The PDK used here is IHP SG13G2 with a modified .lib file: the timing, capacitance and power values were changed, while the .lef, .gds and wire RC files are unchanged. All results below are for the modified .lib, and differ from what the original PDK gives.

File: config.mk
export PLATFORM = ihp-sg13g2
export DESIGN_NAME = traffic_ctrl
export DESIGN_NICKNAME = d
export VERILOG_FILES = /design/src/rtl/traffic_pkg.sv /design/src/rtl/phase_timer.sv /design/src/rtl/traffic_ctrl.sv
export SDC_FILE = /design/constraint.sdc
export NUM_CORES = 1
export LEC_CHECK = 0
export ABC_CLOCK_PERIOD_IN_PS = 1500
export BUFFER_PORTS_ARGS = -buffer_cell sg13g2_buf_2
export CORE_AREA = 20 20 83 86
export DETAILED_ROUTE_END_ITERATION = 7
export DIE_AREA = 0 0 103 106
export HOLD_SLACK_MARGIN = 0.05
export LIB_FILES = /design/modified/sg13g2_stdcell_typ_1p20V_25C.lib
export SLEW_MARGIN = 20
export SYNTH_ARGS = -nofsm -noshare
export SYNTH_HDL_FRONTEND = slang
export SYNTH_HIERARCHICAL = 1
export SYNTH_SLANG_ARGS = --single-unit
File: constraint.sdc
create_clock -name clk -period 1.5 [get_ports clk]
set_input_delay 0.225 -clock clk [delete_from_list [all_inputs] [get_ports clk]]
set_output_delay 0.225 -clock clk [all_outputs]
set_load 0.05 [all_outputs]
File: src/rtl/traffic_pkg.sv
// Shared state enumeration and lamp encoding for the traffic light controller.
package traffic_pkg;

  typedef enum logic [2:0] {
    S_GREEN  = 3'd0,
    S_YELLOW = 3'd1,
    S_RED    = 3'd2,
    S_WALK   = 3'd3,
    S_FLASH  = 3'd4
  } state_e;

  typedef struct packed {
    logic red;
    logic yellow;
    logic green;
    logic walk;
    logic flash;
    logic dont;
  } lamps_t;

  localparam lamps_t LAMPS_GREEN  = '{red: 1'b0, yellow: 1'b0, green: 1'b1, walk: 1'b0, flash: 1'b0, dont: 1'b1};
  localparam lamps_t LAMPS_YELLOW = '{red: 1'b0, yellow: 1'b1, green: 1'b0, walk: 1'b0, flash: 1'b0, dont: 1'b1};
  localparam lamps_t LAMPS_RED    = '{red: 1'b1, yellow: 1'b0, green: 1'b0, walk: 1'b0, flash: 1'b0, dont: 1'b1};
  localparam lamps_t LAMPS_WALK   = '{red: 1'b1, yellow: 1'b0, green: 1'b0, walk: 1'b1, flash: 1'b0, dont: 1'b0};
  localparam lamps_t LAMPS_FLASH  = '{red: 1'b1, yellow: 1'b0, green: 1'b0, walk: 1'b0, flash: 1'b1, dont: 1'b0};

  // Unknown encodings fall back to the all-stop lamp set.
  function automatic lamps_t lamp_encode(input state_e s);
    lamps_t l;
    case (s)
      S_GREEN:  l = LAMPS_GREEN;
      S_YELLOW: l = LAMPS_YELLOW;
      S_RED:    l = LAMPS_RED;
      S_WALK:   l = LAMPS_WALK;
      S_FLASH:  l = LAMPS_FLASH;
      default:  l = LAMPS_RED;
    endcase
    return l;
  endfunction

endpackage

File: src/rtl/phase_timer.sv
// Tick-enabled phase counter; expire fires on the tick that completes 'limit' ticks.
module phase_timer #(
  parameter int CNT_W = 8
) (
  input  logic             clk,
  input  logic             reset,
  input  logic             clear,
  input  logic             tick,
  input  logic [CNT_W-1:0] limit,
  output logic             expire
);

  logic [CNT_W-1:0] cnt_q;
  logic [CNT_W-1:0] cnt_d;

  always_comb begin
    expire = tick && (cnt_q == (limit - CNT_W'(1)));
  end

  always_comb begin
    cnt_d = cnt_q;
    if (clear) begin
      cnt_d = {CNT_W{1'b0}};
    end else if (tick) begin
      cnt_d = cnt_q + CNT_W'(1);
    end else begin
      cnt_d = cnt_q;
    end
  end

  always_ff @(posedge clk) begin
    if (reset) begin
      cnt_q <= {CNT_W{1'b0}};
    end else begin
      cnt_q <= cnt_d;
    end
  end

endmodule

File: src/rtl/traffic_ctrl.sv
// Traffic light controller with optional pedestrian phases (macro TRAFFIC_CTRL_PED_EN).
// All lamp outputs and ped_pending are registered.
module traffic_ctrl
  import traffic_pkg::*;
#(
  parameter int GREEN_TICKS  = 4,
  parameter int YELLOW_TICKS = 3,
  parameter int RED_TICKS    = 10,
  parameter int WALK_TICKS   = 5,
  parameter int FLASH_TICKS  = 3,
  parameter int CNT_W        = 8
) (
  input  logic clk,
  input  logic reset,
  input  logic tick,
  input  logic ped_req,
  output logic red,
  output logic yellow,
  output logic green,
  output logic walk,
  output logic flash,
  output logic dont,
  output logic ped_pending
);

  localparam int MAX_TICKS = (1 << CNT_W) - 1;

  if (GREEN_TICKS < 1 || GREEN_TICKS > MAX_TICKS) begin : g_bad_green
    $error("traffic_ctrl: GREEN_TICKS out of range 1..2^CNT_W-1");
  end
  if (YELLOW_TICKS < 1 || YELLOW_TICKS > MAX_TICKS) begin : g_bad_yellow
    $error("traffic_ctrl: YELLOW_TICKS out of range 1..2^CNT_W-1");
  end
  if (RED_TICKS < 1 || RED_TICKS > MAX_TICKS) begin : g_bad_red
    $error("traffic_ctrl: RED_TICKS out of range 1..2^CNT_W-1");
  end
  if (WALK_TICKS < 1 || WALK_TICKS > MAX_TICKS) begin : g_bad_walk
    $error("traffic_ctrl: WALK_TICKS out of range 1..2^CNT_W-1");
  end
  if (FLASH_TICKS < 1 || FLASH_TICKS > MAX_TICKS) begin : g_bad_flash
    $error("traffic_ctrl: FLASH_TICKS out of range 1..2^CNT_W-1");
  end

  state_e           state_q, state_d;
  logic             ped_pending_q, ped_pending_d;
  lamps_t           lamps_q, lamps_d;
  logic [CNT_W-1:0] limit_s;
  logic             expire_s;

  always_comb begin
    case (state_q)
      S_GREEN:  limit_s = CNT_W'(GREEN_TICKS);
      S_YELLOW: limit_s = CNT_W'(YELLOW_TICKS);
      S_RED:    limit_s = CNT_W'(RED_TICKS);
      S_WALK:   limit_s = CNT_W'(WALK_TICKS);
      S_FLASH:  limit_s = CNT_W'(FLASH_TICKS);
      default:  limit_s = CNT_W'(RED_TICKS);
    endcase
  end

  // Every expiry is a state change, so expiry doubles as the counter clear.
  phase_timer #(.CNT_W(CNT_W)) u_timer (
    .clk    (clk),
    .reset  (reset),
    .clear  (expire_s),
    .tick   (tick),
    .limit  (limit_s),
    .expire (expire_s)
  );

  always_comb begin
    state_d = state_q;
    if (expire_s) begin
      case (state_q)
        S_GREEN:  state_d = S_YELLOW;
        S_YELLOW: state_d = S_RED;
`ifdef TRAFFIC_CTRL_PED_EN
        S_RED:    state_d = ped_pending_q ? S_WALK : S_GREEN;
        S_WALK:   state_d = S_FLASH;
        S_FLASH:  state_d = S_GREEN;
`else
        S_RED:    state_d = S_GREEN;
`endif
        default:  state_d = S_RED;
      endcase
    end else begin
      state_d = state_q;
    end
  end

  // Entering WALK serves the request and wins over a simultaneous press.
  always_comb begin
    ped_pending_d = ped_pending_q;
`ifdef TRAFFIC_CTRL_PED_EN
    if (state_d == S_WALK && state_q != S_WALK) begin
      ped_pending_d = 1'b0;
    end else if (ped_req && (state_q == S_GREEN || state_q == S_YELLOW || state_q == S_RED)) begin
      ped_pending_d = 1'b1;
    end else begin
      ped_pending_d = ped_pending_q;
    end
`else
    ped_pending_d = 1'b0;
`endif
  end

  always_comb begin
    lamps_d = lamp_encode(state_d);
`ifndef TRAFFIC_CTRL_PED_EN
    lamps_d.walk  = 1'b0;
    lamps_d.flash = 1'b0;
    lamps_d.dont  = 1'b1;
`endif
  end

  always_ff @(posedge clk) begin
    if (reset) begin
      state_q       <= S_RED;
      ped_pending_q <= 1'b0;
      lamps_q       <= LAMPS_RED;
    end else begin
      state_q       <= state_d;
      ped_pending_q <= ped_pending_d;
      lamps_q       <= lamps_d;
    end
  end

  assign red         = lamps_q.red;
  assign yellow      = lamps_q.yellow;
  assign green       = lamps_q.green;
  assign walk        = lamps_q.walk;
  assign flash       = lamps_q.flash;
  assign dont        = lamps_q.dont;
  assign ped_pending = ped_pending_q;

endmodule

File: ihp-sg13g2_excerpts/config.mk
# Some lines of ihp-sg13g2/config.mk
# A value set with ?= is a default, which the design's own settings replace.
export DONT_USE_CELLS += \
sg13g2_lgcp_1 \
sg13g2_sighold \
sg13g2_slgcp_1 \
sg13g2_dfrbp_2
export CORE_MARGIN ?= 17.5
export PLACE_DENSITY ?= 0.65
export MIN_ROUTING_LAYER    ?= Metal2
export MAX_ROUTING_LAYER    ?= Metal5
File: ihp-sg13g2_excerpts/tech.lef
# Some lines of ihp-sg13g2/lef/sg13g2_tech.lef
LAYER Metal1
  TYPE ROUTING ;
  DIRECTION HORIZONTAL ;
  PITCH 0.42 ;
  WIDTH 0.16 ;
END Metal1
LAYER Metal2
  TYPE ROUTING ;
  DIRECTION VERTICAL ;
  PITCH 0.48 ;
  WIDTH 0.20 ;
END Metal2
LAYER Metal3
  TYPE ROUTING ;
  DIRECTION HORIZONTAL ;
  PITCH 0.42 ;
  WIDTH 0.20 ;
END Metal3
LAYER Metal4
  TYPE ROUTING ;
  DIRECTION VERTICAL ;
  PITCH 0.48 ;
  WIDTH 0.20 ;
END Metal4
LAYER Metal5
  TYPE ROUTING ;
  DIRECTION HORIZONTAL ;
  PITCH 0.42 ;
  WIDTH 0.20 ;
END Metal5
# Some lines of ihp-sg13g2/lef/sg13g2_stdcell.lef
SITE CoreSite
  CLASS CORE ;
  SIZE 0.48 BY 3.78 ;
END CoreSite
File: ihp-sg13g2_excerpts/setRC.tcl
# Some lines of ihp-sg13g2/setRC.tcl
# Resistance in kohm and capacitance in pF, per um of wire. Final timing uses extracted values instead.
set_layer_rc -layer Metal2 -resistance 2.53519E-03 -capacitance 1.69121E-04
set_layer_rc -layer Metal3 -resistance 1.54329E-03 -capacitance 1.82832E-04
set_layer_rc -layer Metal4 -resistance 6.31424E-04 -capacitance 1.66454E-04
set_layer_rc -layer Metal5 -resistance 6.84051E-04 -capacitance 8.57431E-05
set_wire_rc -signal -resistance 2.07259E-03 -capacitance 1.73072E-04
set_wire_rc -clock -resistance 2.48603E-03 -capacitance 1.44812E-04
File: ihp-sg13g2_excerpts/modified/cells.lib
/* modified .lib (not the original values) */
/* An excerpt, not the whole library; the values are the modified ones that the flow read. Cells:
   for some kinds of gate, the type with the most instances after synthesis (run 1). Some cells of
   the worst setup path after layout (run 1) are included. Delay tables are given for some arcs of
   that path, cut to the rows and columns near its slews and loads. Of an arc's conditions, only
   those that set its delay on the path are kept. The other tables are samples, cut to their first
   index points. Other cells, attributes and tables are omitted. */
/* /design/modified/sg13g2_stdcell_typ_1p20V_25C.lib (modified) */
library (sg13g2_stdcell_typ_1p20V_25C) {
  delay_model : table_lookup;
  capacitive_load_unit (1,pf);
  leakage_power_unit : "1pW";
  time_unit : "1ns";
  voltage_unit : "1V";
  nom_voltage : 1.2;
  power_lut_template (POWER_7x7ds1) {
    variable_1 : input_transition_time;
    variable_2 : total_output_net_capacitance;
  }
  lu_table_template (TIMING_DELAY_7x7ds1) {
    variable_1 : input_net_transition;
    variable_2 : total_output_net_capacitance;
  }
  power_lut_template (passive_POWER_7x1ds1) {
    variable_1 : input_transition_time;
  }
  cell (sg13g2_a21o_1) {
    area : 12.7008;
    pin (X) {
      direction : "output";
      function : "((A1*A2)+B1)";
      timing () {
        related_pin : "A1";
        timing_sense : positive_unate;
        timing_type : combinational;
        when : "!B1";
        cell_rise (TIMING_DELAY_7x7ds1) {
          index_1 ("0.0186, 0.0966, 0.174");
          index_2 ("0.0234, 0.039");
          values ( \
            "0.0999636, 0.129012", \
            "0.123723, 0.152758", \
            "0.141244, 0.170301" \
          );
        }
      }
    }
    pin (A1) {
      direction : "input";
      capacitance : 0.00250017;
    }
    pin (A2) {
      direction : "input";
      capacitance : 0.00258275;
    }
    pin (B1) {
      direction : "input";
      capacitance : 0.0024211;
    }
  }
  cell (sg13g2_a21oi_1) {
    area : 9.072;
    cell_leakage_power : 58.3833;
    pin (Y) {
      direction : "output";
      function : "!((A1*A2)+B1)";
    }
    pin (A1) {
      direction : "input";
      capacitance : 0.00277281;
    }
    pin (A2) {
      direction : "input";
      capacitance : 0.00280553;
    }
    pin (B1) {
      direction : "input";
      capacitance : 0.00264803;
    }
  }
  cell (sg13g2_buf_1) {
    area : 7.2576;
    cell_leakage_power : 75.0156;
    pin (X) {
      direction : "output";
      function : "A";
      timing () {
        related_pin : "A";
        timing_sense : positive_unate;
        timing_type : combinational;
        cell_rise (TIMING_DELAY_7x7ds1) {
          index_1 ("0.0186, 0.0966, 0.174");
          index_2 ("0.0234, 0.039, 0.0648");
          values ( \
            "0.111856, 0.154124, 0.223894", \
            "0.144751, 0.187089, 0.256749", \
            "0.165656, 0.207913, 0.277691" \
          );
        }
      }
    }
    pin (A) {
      direction : "input";
      capacitance : 0.00239919;
    }
  }
  cell (sg13g2_dfrbpq_1) {
    area : 48.9888;
    cell_leakage_power : 347.151;
    pin (Q) {
      direction : "output";
      function : "IQ";
      timing () {
        related_pin : "CLK";
        timing_sense : non_unate;
        timing_type : rising_edge;
        cell_rise (TIMING_DELAY_7x7ds1) {
          index_1 ("0.0186, 0.0966");
          index_2 ("0.0234, 0.039, 0.0648");
          values ( \
            "0.150658, 0.180113, 0.228985", \
            "0.176597, 0.206131, 0.254759" \
          );
        }
      }
    }
    pin (CLK) {
      direction : "input";
      capacitance : 0.00276968;
      internal_power () {
        rise_power (passive_POWER_7x1ds1) {
          index_1 ("0.0186, 0.0966");
          values ( \
            "0.0130352, 0.0125794" \
          );
        }
      }
    }
    pin (D) {
      direction : "input";
      capacitance : 0.00141962;
    }
    pin (RESET_B) {
      direction : "input";
      capacitance : 0.00508666;
    }
    ff (IQ,IQN) {
      clear : "RESET_B'";
      clocked_on : "CLK";
      next_state : "D";
    }
  }
  cell (sg13g2_inv_1) {
    area : 5.4432;
    cell_leakage_power : 43.4722;
    pin (Y) {
      direction : "output";
      function : "!(A)";
    }
    pin (A) {
      direction : "input";
      capacitance : 0.00309685;
    }
  }
  cell (sg13g2_inv_2) {
    area : 7.2576;
    pin (Y) {
      direction : "output";
      function : "!(A)";
      timing () {
        related_pin : "A";
        timing_sense : negative_unate;
        timing_type : combinational;
        cell_fall (TIMING_DELAY_7x7ds1) {
          index_1 ("0.0186, 0.0966");
          index_2 ("0.001, 0.0468, 0.078");
          values ( \
            "0.012285, 0.0508835, 0.0753708", \
            "0.0242949, 0.0832468, 0.110078" \
          );
        }
      }
    }
    pin (A) {
      direction : "input";
      capacitance : 0.00612887;
    }
  }
  cell (sg13g2_mux2_2) {
    area : 19.9584;
    cell_leakage_power : 300.013;
    pin (X) {
      direction : "output";
      function : "(!S*A0)+(S*A1)";
      timing () {
        related_pin : "A0";
        timing_sense : positive_unate;
        timing_type : combinational;
        cell_rise (TIMING_DELAY_7x7ds1) {
          index_1 ("0.0186, 0.0966");
          index_2 ("0.001, 0.0468, 0.078");
          values ( \
            "0.0567072, 0.10569, 0.133544", \
            "0.0804441, 0.129709, 0.157516" \
          );
        }
      }
    }
    pin (A0) {
      direction : "input";
      capacitance : 0.00318789;
    }
    pin (A1) {
      direction : "input";
      capacitance : 0.00330656;
    }
    pin (S) {
      direction : "input";
      capacitance : 0.00579851;
    }
  }
  cell (sg13g2_nand3_1) {
    area : 9.072;
    cell_leakage_power : 89.8003;
    pin (Y) {
      direction : "output";
      function : "!(A*B*C)";
      timing () {
        related_pin : "A";
        timing_sense : negative_unate;
        timing_type : combinational;
        cell_rise (TIMING_DELAY_7x7ds1) {
          index_1 ("0.0186, 0.0966, 0.174");
          index_2 ("0.001, 0.0234");
          values ( \
            "0.0148588, 0.0518446", \
            "0.0285906, 0.0767734", \
            "0.0354046, 0.0965833" \
          );
        }
      }
    }
    pin (A) {
      direction : "input";
      capacitance : 0.00273578;
    }
    pin (B) {
      direction : "input";
      capacitance : 0.00285902;
    }
    pin (C) {
      direction : "input";
      capacitance : 0.00283021;
    }
  }
  cell (sg13g2_nor2_1) {
    area : 7.2576;
    cell_leakage_power : 47.2664;
    pin (Y) {
      direction : "output";
      function : "!(A+B)";
      internal_power () {
        related_pin : "B";
        rise_power (POWER_7x7ds1) {
          index_1 ("0.0186, 0.0966");
          index_2 ("0.001, 0.0234");
          values ( \
            "0.00186792, 0.00221729", \
            "0.00179816, 0.00200548" \
          );
        }
      }
    }
    pin (A) {
      direction : "input";
      capacitance : 0.00301027;
    }
    pin (B) {
      direction : "input";
      capacitance : 0.00288987;
    }
  }
  cell (sg13g2_nor4_2) {
    area : 21.7728;
    pin (Y) {
      direction : "output";
      function : "!(A+B+C+D)";
      timing () {
        related_pin : "D";
        timing_sense : negative_unate;
        timing_type : combinational;
        cell_rise (TIMING_DELAY_7x7ds1) {
          index_1 ("0.0186, 0.0966");
          index_2 ("0.001, 0.0468, 0.078");
          values ( \
            "0.0442088, 0.241339, 0.372484", \
            "0.0614414, 0.259527, 0.391179" \
          );
        }
      }
    }
    pin (A) {
      direction : "input";
      capacitance : 0.00570129;
    }
    pin (B) {
      direction : "input";
      capacitance : 0.00565999;
    }
    pin (C) {
      direction : "input";
      capacitance : 0.00561534;
    }
    pin (D) {
      direction : "input";
      capacitance : 0.00547863;
    }
  }
  cell (sg13g2_o21ai_1) {
    area : 9.072;
    cell_leakage_power : 65.8528;
    pin (Y) {
      direction : "output";
      function : "!((A1+A2)*B1)";
      timing () {
        related_pin : "A1";
        timing_sense : negative_unate;
        timing_type : combinational;
        cell_rise (TIMING_DELAY_7x7ds1) {
          index_1 ("0.0186, 0.0966, 0.174");
          index_2 ("0.001, 0.0234, 0.039");
          values ( \
            "0.0427786, 0.143121, 0.21183", \
            "0.0610229, 0.16386, 0.23275", \
            "0.0728858, 0.18161, 0.250751" \
          );
        }
      }
    }
    pin (A1) {
      direction : "input";
      capacitance : 0.00364127;
    }
    pin (A2) {
      direction : "input";
      capacitance : 0.00360785;
    }
    pin (B1) {
      direction : "input";
      capacitance : 0.0034664;
    }
  }
  cell (sg13g2_or2_1) {
    area : 9.072;
    cell_leakage_power : 64.3412;
    pin (X) {
      direction : "output";
      function : "(A+B)";
      timing () {
        related_pin : "A";
        timing_sense : positive_unate;
        timing_type : combinational;
        cell_rise (TIMING_DELAY_7x7ds1) {
          index_1 ("0.0186, 0.0966, 0.174");
          index_2 ("0.001, 0.0234");
          values ( \
            "0.045657, 0.0990962", \
            "0.0757596, 0.129623", \
            "0.0951726, 0.14974" \
          );
        }
      }
    }
    pin (A) {
      direction : "input";
      capacitance : 0.00249344;
    }
    pin (B) {
      direction : "input";
      capacitance : 0.00232009;
    }
  }
  cell (sg13g2_tiehi) {
    area : 7.2576;
    cell_leakage_power : 37.743;
    pin (L_HI) {
      direction : "output";
      function : "1";
    }
  }
  cell (sg13g2_xor2_1) {
    area : 14.5152;
    cell_leakage_power : 166.335;
    pin (X) {
      direction : "output";
      function : "(A^B)";
      timing () {
        related_pin : "A";
        timing_sense : non_unate;
        timing_type : combinational;
        cell_rise (TIMING_DELAY_7x7ds1) {
          index_1 ("0.0186, 0.0966, 0.174");
          index_2 ("0.001, 0.0234");
          values ( \
            "0.0393466, 0.127747", \
            "0.0585175, 0.149924", \
            "0.0702495, 0.168592" \
          );
        }
      }
      internal_power () {
        related_pin : "B";
        rise_power (POWER_7x7ds1) {
          index_1 ("0.0186, 0.0966");
          index_2 ("0.001, 0.0234, 0.039");
          values ( \
            "0.00823792, 0.00775252, 0.00750157", \
            "0.00743004, 0.00736568, 0.00720354" \
          );
        }
      }
    }
    pin (A) {
      direction : "input";
      capacitance : 0.00442386;
    }
    pin (B) {
      direction : "input";
      capacitance : 0.00395442;
    }
  }
}
(results with the modified .lib)
# == After elaboration in Yosys (flattened, before gate mapping) ==
# Cells that the tools add are included.
# totals
reg_bits,17
in_bits,4
out_inout_bits,7
elab_cells,27
# classes
add_sub_neg,2
n_eq_ne,8
mux,4
n_reduce_logical,5
# op_table
op,n
case mux 6 bit (4 select lines),1
case mux 4 bit (3 select lines),1
"equality test 3 x 2 -> 1 bit, second input constant",3
"adder 8 x 1 -> 8 bit, second input constant",1
equality test 8 bit,1
"equality test 3 x 1 -> 1 bit, second input constant",2
"equality test 3 bit, second input constant",2
logical NOT 3 bit,2
"subtractor 4 x 1 -> 5 bit, second input constant",1
case mux 2 bit (2 select lines),1
OR reduction 2 bit,2
two-way mux 3 bit,1
logical AND 1 bit,1

# == Depth between registers and ports, before layout ==
# Gate-level depths: netlist (run 1).
# logic_depth
ltp_word,9
ltp_mapped,12
mapped_depth_nobuf,11

# == Modules after synthesis ==
# The synthesis (run 1) kept the hierarchy.
# by_module_without_submodules
module,instances,cells_each,area_per_inst_um2,seq_area_each_um2
phase_timer,1,70,1017.8,391.9
traffic_ctrl,1,36,589.7,293.9

# == Worst setup path before layout (run 1) ==
# No wires, ideal clock.
# synth_path
kind,register to register
start,register state_q[0]
end,register u_timer.cnt_q[0]
setup_time_ns,0.081
t_arrival_ns,1.200
t_required_ns,1.419
path_slack_ns,0.220
stages_incl_launch_ff,11
n_path_buf,2
synth_period_minus_slack_ns,1.280
path_cell_list,dfrbpq_1 -> buf_8 -> or2_1 -> a21o_1 -> or4_1 -> nor4_2 -> a221oi_1 -> nor4_1 -> or2_1 -> buf_1 -> nor2_1
# synth_between
elab_chain_len,7
elab_cells_between_ends,10
cone_classes,add/sub (1); eq/ne (4); mux (1); reduce/logical (4)
# synth_lines
element,line_no,source
"start, declared",traffic_ctrl.sv:44,"state_e state_q, state_d;"
"start signal, assigned",traffic_ctrl.sv:122,state_q <= state_d;
equality test 3 bit / equality test 3 x 1 -> 1 bit (equally long branches),traffic_ctrl.sv:51,case (state_q)
OR reduction 2 bit (no source line),--,
case mux 4 bit (3 select lines) (*),traffic_ctrl.sv:51,
via limit_s[1],traffic_ctrl.sv:47,logic [CNT_W-1:0] limit_s;
subtractor 4 x 1 -> 5 bit (*),phase_timer.sv:17,expire = tick && (cnt_q == (limit - CNT_W'(1)));
equality test 8 bit (*),phase_timer.sv:17,
logical AND 1 bit (*),phase_timer.sv:17,
via expire_s,traffic_ctrl.sv:48,logic expire_s;
OR reduction 2 bit (no source line) (*),--,
"end signal, assigned",phase_timer.sv:33,cnt_q <= {CNT_W{1'b0}};
"end signal, assigned",phase_timer.sv:35,cnt_q <= cnt_d;
"end, declared",phase_timer.sv:13,logic [CNT_W-1:0] cnt_q;
# The timed path passes the listed nets; every way through them passes the cells marked *.
# A chain may end at the register's enable or synchronous reset.

# == Final worst setup path (run 1) ==
# layout_path
start,register state_q[0]
end,register lamps_q (netlist bit yellow)
# layout_between
elab_chain_len,9
elab_cells_between_ends,17
cone_classes,add/sub (1); eq/ne (8); mux (4); reduce/logical (4)
# layout_lines
element,line_no,source
equality test 3 bit / equality test 3 x 1 -> 1 bit (equally long branches),traffic_ctrl.sv:51,
OR reduction 2 bit (no source line),--,
case mux 4 bit (3 select lines) (*),traffic_ctrl.sv:51,
via limit_s[1],traffic_ctrl.sv:47,
subtractor 4 x 1 -> 5 bit (*),phase_timer.sv:17,
equality test 8 bit (*),phase_timer.sv:17,
logical AND 1 bit (*),phase_timer.sv:17,
via expire_s,traffic_ctrl.sv:48,
two-way mux 3 bit (*),traffic_ctrl.sv:73,if (expire_s) begin
"equality test 3 bit, or another cell as far along",traffic_pkg.sv:30,case (s)
case mux 6 bit (4 select lines) (*),traffic_pkg.sv:30,
"end signal, assigned",traffic_ctrl.sv:124,lamps_q <= lamps_d;
"end, declared",traffic_ctrl.sv:46,"lamps_t lamps_q, lamps_d;"
# Marks and branches as above.

# == Cells and area after synthesis (run 1), for the excerpt's cell types ==
# synth_cell_usage
lib_cell,n,area_um2
nor2_1,16,116.1
dfrbpq_1,14,685.8
xor2_1,8,116.1
inv_1,6,32.7
nand3_1,5,45.4
buf_1,5,36.3
a21oi_1,3,27.2
o21ai_1,3,27.2
or2_1,3,27.2
mux2_2,2,39.9
tiehi,2,14.5
nor4_2,1,21.8
a21o_1,1,12.7
inv_2,1,7.3
types not in the excerpt (13),36,397.3
all cells,106,1607.5

# == Cell delays on the worst setup path of the routed design (run 1) ==
# Loads are pin plus wire capacitance. Wire resistance can move a delay away from a plain table lookup.
# layout_path_start
kind,register to register
launch_clk_at_ns,0.1676
# layout_arcs
lib_cell,pins,edge_in_out,wire_delay_in_ns,in_slew_ns,fanout,load_pF,cell_delay_ns,t_out_ns
dfrbpq_1,CLK -> Q,rise -> rise,0.0000,0.0718,7,0.0287,0.1781,0.3457
or2_1,A -> X,rise -> rise,0.0005,0.0831,1,0.0072,0.0855,0.4317
a21o_1,A1 -> X,rise -> rise,0.0001,0.0325,6,0.0271,0.1110,0.5428
inv_2,A -> Y,rise -> fall,0.0002,0.0783,4,0.0149,0.0378,0.5808
or4_1,C -> X,fall -> fall,0.0001,0.0270,2,0.0119,0.1711,0.7520
nor4_2,D -> Y,fall -> rise,0.0001,0.0564,2,0.0077,0.0816,0.8337
a221oi_1,A1 -> Y,rise -> fall,0.0001,0.0897,1,0.0076,0.0760,0.9097
nor4_1,D -> Y,fall -> rise,0.0001,0.0641,2,0.0062,0.1056,1.0155
buf_1,A -> X,rise -> rise,0.0000,0.1162,7,0.0274,0.1605,1.1760
nor2b_1,B_N -> Y,rise -> rise,0.0004,0.1142,2,0.0082,0.1084,1.2848
nor2b_1,A -> Y,rise -> fall,0.0000,0.0614,1,0.0039,0.0298,1.3146
nor4_1,D -> Y,fall -> rise,0.0000,0.0193,1,0.0028,0.0662,1.3808
# layout_capture
t_arrival_ns,1.3809
t_required_ns,1.5832
path_slack_ns,0.2024

(results with the modified .lib)
==> results.toml, run 1 <==
[power]
p_leak_nw = 82.2
vdd_drop_max_v = 0.00200
p_total_uw = 765
powerDensity_nw_per_um2 = 419

[sta]
hold_viol = 0
drv_fanout = 0
fmax_mhz = 771
fin_skew_ns = 0.00123
relSlewSlack_pct = 92.6
drv_slew = 0
min_period_ns = 1.30
worst_slack_ns = 0.202
tightestPinTransition_ns = 0.185
period_share_pct = 86.5
grt_setup_unrepaired = "false"
setup_viol = 0
fin_tns_setup_ns = 0

[die]
rows = 16
fp.dieH_um = 106
die_area_um2 = 10900
top_level_ports = 11
nWellTaps = 0
die_w_um = 103
core_region_area_um2 = 3770
start_util_pct = 42.6

[placement]
place_congestion = 0.487
placed_area_um2 = 1800
place.detailed.hpwl_um = 1680
preCtsSetupSlack_ns = 0.217
port_buffers = 5

[global_route]
grt_max_degree = 9
antenna_found_initial = 0
grt.total_usage_pct = 3.08
overflow = 0
grt_pass1_wl_um = 3680
grt_pass1_vias = 677

[detailed_routing]
num_vias = 657
wire_per_inst_um = 15.5
dr.pass1.iters = 4
routed_wl_um = 2110
antenna_left = 0
drt-vias-per-instance = 4.83
drcViolationCount = 0
first_iter_violations = 64

[finish]
synthToLayoutAreaGrowth_pct = 13.4
num_antenna_cells = 0
fillers = 233
drive_above_1_share_pct = 9.56
register_area_um2 = 686
final_common_cell = "nor2_1"
nNetsFinal = 142
design_area_um2 = 1820
multi_input_area_um2 = 800
final_cell_mix = "nor2_1 (16), tiehi (15), tielo (14), dfrbpq_1 (14)"

[critical_path]
cpPeakStageDelay_ns = 0.18
path_max_fanout = 7
setup.worst_path.class = "flop to flop"
slowest_stage = "dfrbpq_1"
critical_path.top_delay_family = "simple AND/OR/NAND/NOR gates"
crit_buf_inv = 2
required_ns = 1.58
cp-end-kind = "flop"
startpoint_type = "flop"
crit_chain = "or2_1 > a21o_1 > inv_2 > or4_1 > nor4_2 > a221oi_1 > nor4_1 > buf_1 > nor2b_1 > nor2b_1 > nor4_1"
cp.arrival_ns = 1.38

[clocking]
clk_pin_slew_ns = 0.07
cts_tree = "built"
cts-resized-gates = 0
clock_latency_ns = 0.17
root_buffer = "buf_2"
cts_setup_buffers = 0
cts_hold_buf = 0
cts_htree_levels = 1
clk_path_buf_depth = 2
cts_buffers = 3
clock_sinks = 14

[yosys]
netlist_instances = 106
yosys_warnings = 4
synth-main-ff-cell = "dfrbpq_1"
synth_seq_cells = 14
seq_area_frac_synth_pct = 42.7
synth.avg_cell_area_um2 = 15.2
synth_area_um2 = 1610
synth_cell_types = 27

[outcome]
status = "finished, final reports clean"

[min_path]
hp-class = "input pin to flop"

[run]
maxCapViolations = 0
==> path summary, 6_finish.rpt <==
check                                      from                            end  slack, ns  cells past startpoint
setup / recovery          state_q[0]$_SDFF_PP0_              yellow$_SDFF_PP0_       0.20                     11
setup reg to reg          state_q[0]$_SDFF_PP0_              yellow$_SDFF_PP0_       0.20                     11
hold reg to reg   u_timer/cnt_q[7]$_SDFFE_PP0P_  u_timer/cnt_q[7]$_SDFFE_PP0P_       0.23                      2
hold / removal                            reset          state_q[0]$_SDFF_PP0_       0.19                      2
==> Yosys cell counts, drive strengths merged, types with 2 or more instances <==
cell type,instances,area share [%]
nor3,6,3.8
tiehi,2,0.90
xnor2,6,5.4
nor2b,4,2.3
nand2b,4,2.3
nor4,6,4.7
nand3,5,2.8
inv,7,2.5
nand2,4,1.8
or2,3,1.7
dfrbpq,14,43
buf,6,3.7
a22oi,2,1.3
a21oi,3,1.7
mux2,2,2.5
o21ai,3,1.7
xor2,8,7.2
nor2,16,7.2
==> metrics by stage <==
stage	instances	util (%)	hold WS (ns)
after floorplan	132	-	0.201
after global placement	133	47.6	0.211
after detailed placement	133	47.6	0.214
after CTS	136	48.3	0.182
after global routing	136	48.3	0.182
final	136	48.3	0.186
==> kinds of logic (layout without fill, tap and decap cells) <==
family                    Yosys count  in the layout  synth area share, %
AOI/OAI and AO/OA                  10             10                 6.43
xor gates and xnor gates           14             14                 12.6
buffers and inverters              13             17                 6.21
DFF                                14             14                 42.7
muxes                               2              2                 2.48
other                               3             29                 1.35
and+or+nand+nor                    50             50                 28.2
==> report_power, final <==
part | internal [mW] | switching (mW)
clock | 0.0577 | 0.0725
sequential | 0.588 | 0.00412
combinational | 0.0137 | 0.0286
total | 0.659 | 0.105
==> layer usage <==
layer / up-vias / track usage [%] / wire, um
Metal4: 0 / 0 / 5
Metal2: 265 / 8.87 / 1260
Metal5: - / 0 / 0
Metal1: 390 / - / -
Metal3: 2 / 4.18 / 850
==> cell type report <==
type | instances | area share (%)
inverter | 7 | 2.19
multi-input combinational | 76 | 43.9
clock buffer | 3 | 1.49
tie | 29 | 11.5
sequential | 14 | 37.6
timing repair buffer | 7 | 3.28
==> worst register-to-register path: cells and delay by family, from the launching register on <==
family | cells | stage delay [ns]
simple gates | 7 | 0.66
flops | 1 | 0.18
compound gates | 2 | 0.19
buf+inv | 2 | 0.20
==> sequential cells by signal, summed over array words and instances, names as in the netlist <==
register / cells
green: 1
red: 1
state_q: 3
u_timer/cnt_q: 8
yellow: 1
(Power assumes the default switching activity.)
==> run 2, diff against run 1 <==
Settings changed: CELL_PAD_IN_SITES_DETAIL_PLACEMENT set to 2, CELL_PAD_IN_SITES_GLOBAL_PLACEMENT set to 2, CORE_AREA 20 20 83 86 to not set, CORE_MARGIN set to 20, CORE_UTILIZATION set to 37, CTS_CLUSTER_SIZE set to 4, DIE_AREA 0 0 103 106 to not set, PLACE_DENSITY_LB_ADDON set to 0.1.
(results with the modified .lib)
==> run 2 against run 1 <==
  * Critical path depth did not move
  * Final area increased by 0.60%
  * Flip-flop and latch count did not move
  * Highest routed layer unchanged
  * Maximum frequency decreased by 4.5%
  * Wire length grew 28%
  * Hold slack improved by 0.0065 ns
  * Sequential power hardly changed
  * Count of clock-buffer cells in the layout unchanged
  * Critical endpoint unchanged
  * Cell count unchanged
  * Clock skew rose by 0.0010 ns
  * Global-route usage increased by 0.47 points
  * Combinational power grew 4%
==> results.toml, run 2 (synthesis gave the netlist of run 1 again) <==
[finish]
drive_above_1_share_pct = 10.3
top_regs = "u_timer/cnt_q (8), state_q (3)"
register_area_um2 = 686
final_common_cell = "nor2_1"
final_util_pct = 46.5
multi_input_area_um2 = 811
synthToLayoutAreaGrowth_pct = 14.1
num_antenna_cells = 0
regMostFlops = "u_timer/cnt_q"
nNetsFinal = 142
largest_reg_flops = 8
final_cell_mix = "nor2_1 (16), tiehi (15), tielo (14), dfrbpq_1 (14)"
fillers = 297

[detailed_routing]
wire_per_inst_um = 19.8
drcViolationCount = 0
first_iter_violations = 28
num_vias = 703
routed_wl_um = 2700
dr.pass1.iters = 4
antenna_left = 0
drt-vias-per-instance = 5.17

[sta]
fin_tns_setup_ns = 0
grt_setup_unrepaired = "false"
setup_viol = 0
tightestPinTransition_ns = 0.149
relSlewSlack_pct = 94.1
drv_fanout = 0
fmax_mhz = 736
min_period_ns = 1.36
drv_slew = 0
period_share_pct = 90.6
fin_skew_ns = 0.00225
hold_viol = 0
holdWs_ns = 0.192

[critical_path]
crit_chain = "or2_1 > a21o_1 > inv_2 > or4_1 > nor4_2 > a221oi_1 > nor4_1 > buf_1 > nor2b_1 > nor2b_1 > nor4_1"
cpPeakStageDelay_ns = 0.19
cp-end-kind = "flop"
required_ns = 1.58
path_max_fanout = 8
timing.rr.end = "yellow$_SDFF_PP0_"
r2r_setup_slack_ns = 0.14
setup.worst_path.class = "flop to flop"
r2r_start = "state_q[0]$_SDFF_PP0_"
path_depth = 11
slowest_stage = "dfrbpq_1"
cp.arrival_ns = 1.44
critical_path.top_delay_family = "simple AND/OR/NAND/NOR gates"
ff2ff_path_depth = 11
crit_buf_inv = 2
startpoint_type = "flop"

[clocking]
root_buffer = "buf_2"
clock_sinks = 14
clk_path_buf_depth = 2
cts_hold_buf = 0
cts_htree_levels = 1
cts_tree = "built"
clock_latency_ns = 0.17
clk_pin_slew_ns = 0.07
cts_buffers = 3

[outcome]
status = "finished, final reports clean"

[global_route]
grt.total_usage_pct = 3.56
grt_max_degree = 9
overflow = 0
grt_pass1_vias = 723
antenna_found_initial = 0
grt_pass1_wl_um = 4340

[run]
maxCapViolations = 0

[power]
powerDensity_nw_per_um2 = 417
vdd_drop_max_v = 0.00433
p_leak_nw = 83.8
p_total_uw = 765

[die]
die_w_um = 106
start_util_pct = 40.7
top_level_ports = 11
rows = 16
fp.dieH_um = 106
nWellTaps = 0
core_region_area_um2 = 3950
die_area_um2 = 11200

[placement]
place.detailed.hpwl_um = 2150
port_buffers = 5
place_congestion = 0.472

[min_path]
min-delay-start = "reset"
worstHoldEndpoint = "state_q[0]$_SDFF_PP0_"
hp-class = "input pin to flop"
hold_depth = 2
-- run 2: cell count changes in the layout (fill, tap and decap cells not counted) --
cell / before / now
nor4_1: 5 / 4
nor4_2: 1 / 2
-- run 2: how the worst max path moves through the flow --
stage / slack (ns) / endpoint / startpoint
floorplan: 0.22 / u_timer/cnt_q[0]$_SDFFE_PP0P_ / state_q[0]$_SDFF_PP0_
detailed placement: 0.16 / yellow$_SDFF_PP0_ / state_q[0]$_SDFF_PP0_
global route: 0.01 / yellow$_SDFF_PP0_ / state_q[0]$_SDFF_PP0_
finish: 0.14 / yellow$_SDFF_PP0_ / state_q[0]$_SDFF_PP0_
global placement: 0.20 / yellow$_SDFF_PP0_ / state_q[1]$_SDFF_PP1_
CTS: 0.14 / yellow$_SDFF_PP0_ / state_q[0]$_SDFF_PP0_
-- run 2: final cells by class --
class	count	share of cell area (%)
sequential	14	37.4
tie	29	11.5
inverter	7	2.18
timing repair buffer	7	3.26
clock buffer	3	1.48
multi-input combinational	76	44.2
-- run 2: what timing repair did --
item / 4_1_cts / 5_1_grt
setup buffers: 0 / 0
endpoints found under the setup margin: 0 / 1
resized for setup: 0 / 1
-- run 2: power breakdown --
| group | switching [mW] | total [mW] | internal [mW] |
|---|---|---|---|
| logic | 0.0304 | 0.0442 | 0.0137 |
| clock network | 0.0705 | 0.128 | 0.0576 |
| registers | 0.00437 | 0.593 | 0.588 |
| total | 0.105 | 0.765 | 0.660 |
-- run 2: routing by layer --
metal	global-route usage [%]	routed length, um	vias to the layer above
Metal4	0	14	0
Metal2	9.53	1500	310
Metal3	5.26	1180	2
Metal1	-	-	391
Metal5	0	0	-
-- run 2: through the flow --
stage          instance area (um2)  cells  setup WS, ns
2_1_floorplan                 1800    132         0.220
3_3_place_gp                  1800    133         0.203
3_5_place_dp                  1800    133         0.159
4_1_cts                       1820    136         0.137
5_1_grt                       1830    136        0.0125
6_report                      1830    136         0.141
==> run 3, diff against run 2 <==
Settings changed: ABC_CLOCK_PERIOD_IN_PS 1500 to 1600, CORE_MARGIN 20 to not set, CORE_UTILIZATION 37 to 40, GPL_ROUTABILITY_DRIVEN set to 0.
Clock period 1.5 ns to 1.6 ns, I/O delays scaled along.
(results with the modified .lib)
==> run 3 against run 2 <==
  * Die area fell by 14%
  * Via count up 1.8%
  * Clock skew grew 0.0017 ns
  * Final area down 0.59%
  * Combinational power fell by 7.0%
  * Maximum frequency rose by 0.83%
  * Critical endpoint unchanged
  * Largest cell class unchanged
  * Highest routed layer unchanged
==> results.toml, run 3 (synthesis gave the netlist of run 1 again) <==
[finish]
top_regs = "u_timer/cnt_q (8), state_q (3)"
num_antenna_cells = 0
final_common_cell = "nor2_1"
nNetsFinal = 142
regMostFlops = "u_timer/cnt_q"
drive_above_1_share_pct = 9.56
largest_reg_flops = 8
synthToLayoutAreaGrowth_pct = 13.4
final_cell_mix = "nor2_1 (16), tiehi (15), tielo (14), dfrbpq_1 (14)"

[clocking]
cts_setup_buffers = 0
cts_buffers = 3
cts-resized-gates = 0
clk_pin_slew_ns = 0.08
cts_htree_levels = 1
clock_sinks = 14
cts_tree = "built"
root_buffer = "buf_2"
clk_path_buf_depth = 2
cts_hold_buf = 0
clock_latency_ns = 0.17

[critical_path]
crit_buf_inv = 2
setup.worst_path.class = "flop to flop"
cp.arrival_ns = 1.44
ff2ff_path_depth = 12
cpPeakStageDelay_ns = 0.20
startpoint_type = "flop"
critical_path.top_delay_family = "simple AND/OR/NAND/NOR gates"
crit_top_cell = "nor4_1"
crit_chain = "or2_1 > a21o_1 > inv_2 > nor4_1 > nand3_1 > nand2b_1 > a22oi_1 > nor4_1 > buf_1 > nor2b_1 > nor2b_1 > nor4_1"
required_ns = 1.69
slowest_stage = "nor4_1"
path_depth = 12
cp-end-kind = "flop"
r2r_setup_slack_ns = 0.25
cp-startpoint = "state_q[0]$_SDFF_PP0_"
path_max_fanout = 8
r2r_start = "state_q[0]$_SDFF_PP0_"
timing.rr.end = "yellow$_SDFF_PP0_"
worstSetupEndpoint = "yellow$_SDFF_PP0_"

[global_route]
antenna_found_initial = 0
grt_pass1_vias = 771
grt_pass1_wl_um = 4590
grt_use_metal3_pct = 6.51
top_usage_layer = "Metal2"
grt.total_usage_pct = 4.36
overflow = 0
grtUsagemetal2_pct = 11.6
grt_max_degree = 9
use_metal4_pct = 0

[sta]
relSlewSlack_pct = 90.9
fmax_mhz = 742
min_period_ns = 1.35
period_share_pct = 84.2
holdWs_ns = 0.203
fin_skew_ns = 0.00392
tightestPinTransition_ns = 0.228
fin_tns_setup_ns = 0
drv_slew = 0
hold_viol = 0
setup_viol = 0
drv_fanout = 0
grt_setup_unrepaired = "false"

[die]
rows = 16
core_region_area_um2 = 3800
start_util_pct = 42.3
die_area_um2 = 9680
nWellTaps = 0
fp.dieH_um = 98.4
die_w_um = 98.4
top_level_ports = 11

[detailed_routing]
routed_wl_um = 2680
first_iter_violations = 30
num_vias = 716
drcViolationCount = 0
wire_per_inst_um = 19.7
dr.pass1.iters = 4
drt-vias-per-instance = 5.26
antenna_left = 0

[run]
maxCapViolations = 0

[power]
clockPowerShare_pct = 17.7
p_sw_uw = 106
pwr-share-seq_pct = 76.6
p_total_uw = 723
p_leak_nw = 79.9
p_int_uw = 617
combPwrFrac_pct = 5.7
powerDensity_nw_per_um2 = 397
vdd_drop_max_v = 0.00299
switching_share_pct = 14.6

[placement]
port_buffers = 5
place.detailed.hpwl_um = 2120

[min_path]
hp-class = "input pin to flop"

[outcome]
status = "finished, final reports clean"
[run 3: changes by cell type in the layout (fill, tap and decap cells not counted)]
cell	delta
nor4_2	-1
nor4_1	+1
[run 3: stage by stage]
step / setup WS, ns / instances / cell area [um2] / utilization (%)
2_1_floorplan: 0.320 / 132 / 1800 / -
4_1_cts: 0.234 / 136 / 1820 / 47.9
6_report: 0.252 / 136 / 1820 / 47.9
3_5_place_dp: 0.278 / 133 / 1800 / 47.2
3_3_place_gp: 0.309 / 133 / 1800 / 47.2
5_1_grt: 0.124 / 136 / 1820 / 47.9
[run 3: worst min-delay path by stage]
stage,from,end,depth (start not counted),slack (ns)
after global placement,u_timer/cnt_q[7]$_SDFFE_PP0P_,u_timer/cnt_q[7]$_SDFFE_PP0P_,2,0.21
after floorplan,state_q[1]$_SDFF_PP1_,yellow$_SDFF_PP0_,1,0.20
after global routing,reset,state_q[0]$_SDFF_PP0_,2,0.19
after detailed placement,u_timer/cnt_q[4]$_SDFFE_PP0P_,u_timer/cnt_q[4]$_SDFFE_PP0P_,2,0.22
after CTS,reset,state_q[0]$_SDFF_PP0_,2,0.20
final,reset,state_q[0]$_SDFF_PP0_,2,0.20
[run 3: power by group through the flow]
| stage | sequential, mW | combinational [mW] | clock [mW] |
|---|---|---|---|
| 2_1_floorplan | 0.566 | 0.0350 | 0 |
| 3_3_place_gp | 0.567 | 0.0378 | 0 |
| 3_5_place_dp | 0.567 | 0.0393 | 0 |
| 4_1_cts | 0.554 | 0.0396 | 0.132 |
| 5_1_grt | 0.553 | 0.0462 | 0.148 |
| 6_report | 0.554 | 0.0411 | 0.128 |
[run 3: cell type report]
class | instances | area (um2)
Clock buffer | 3 | 27.2
Fill cell | 273 | 1980
Inverter | 7 | 39.9
Multi-Input combinational cell | 76 | 800
Sequential cell | 14 | 686
Tie cell | 29 | 210
Timing Repair Buffer | 7 | 59.9
[run 3: per-layer routing]
metal / vias up / wire length, um
Metal4: 0 / 36
Metal3: 9 / 1100
Metal2: 315 / 1550
Metal5: - / 0
Metal1: 392 / -
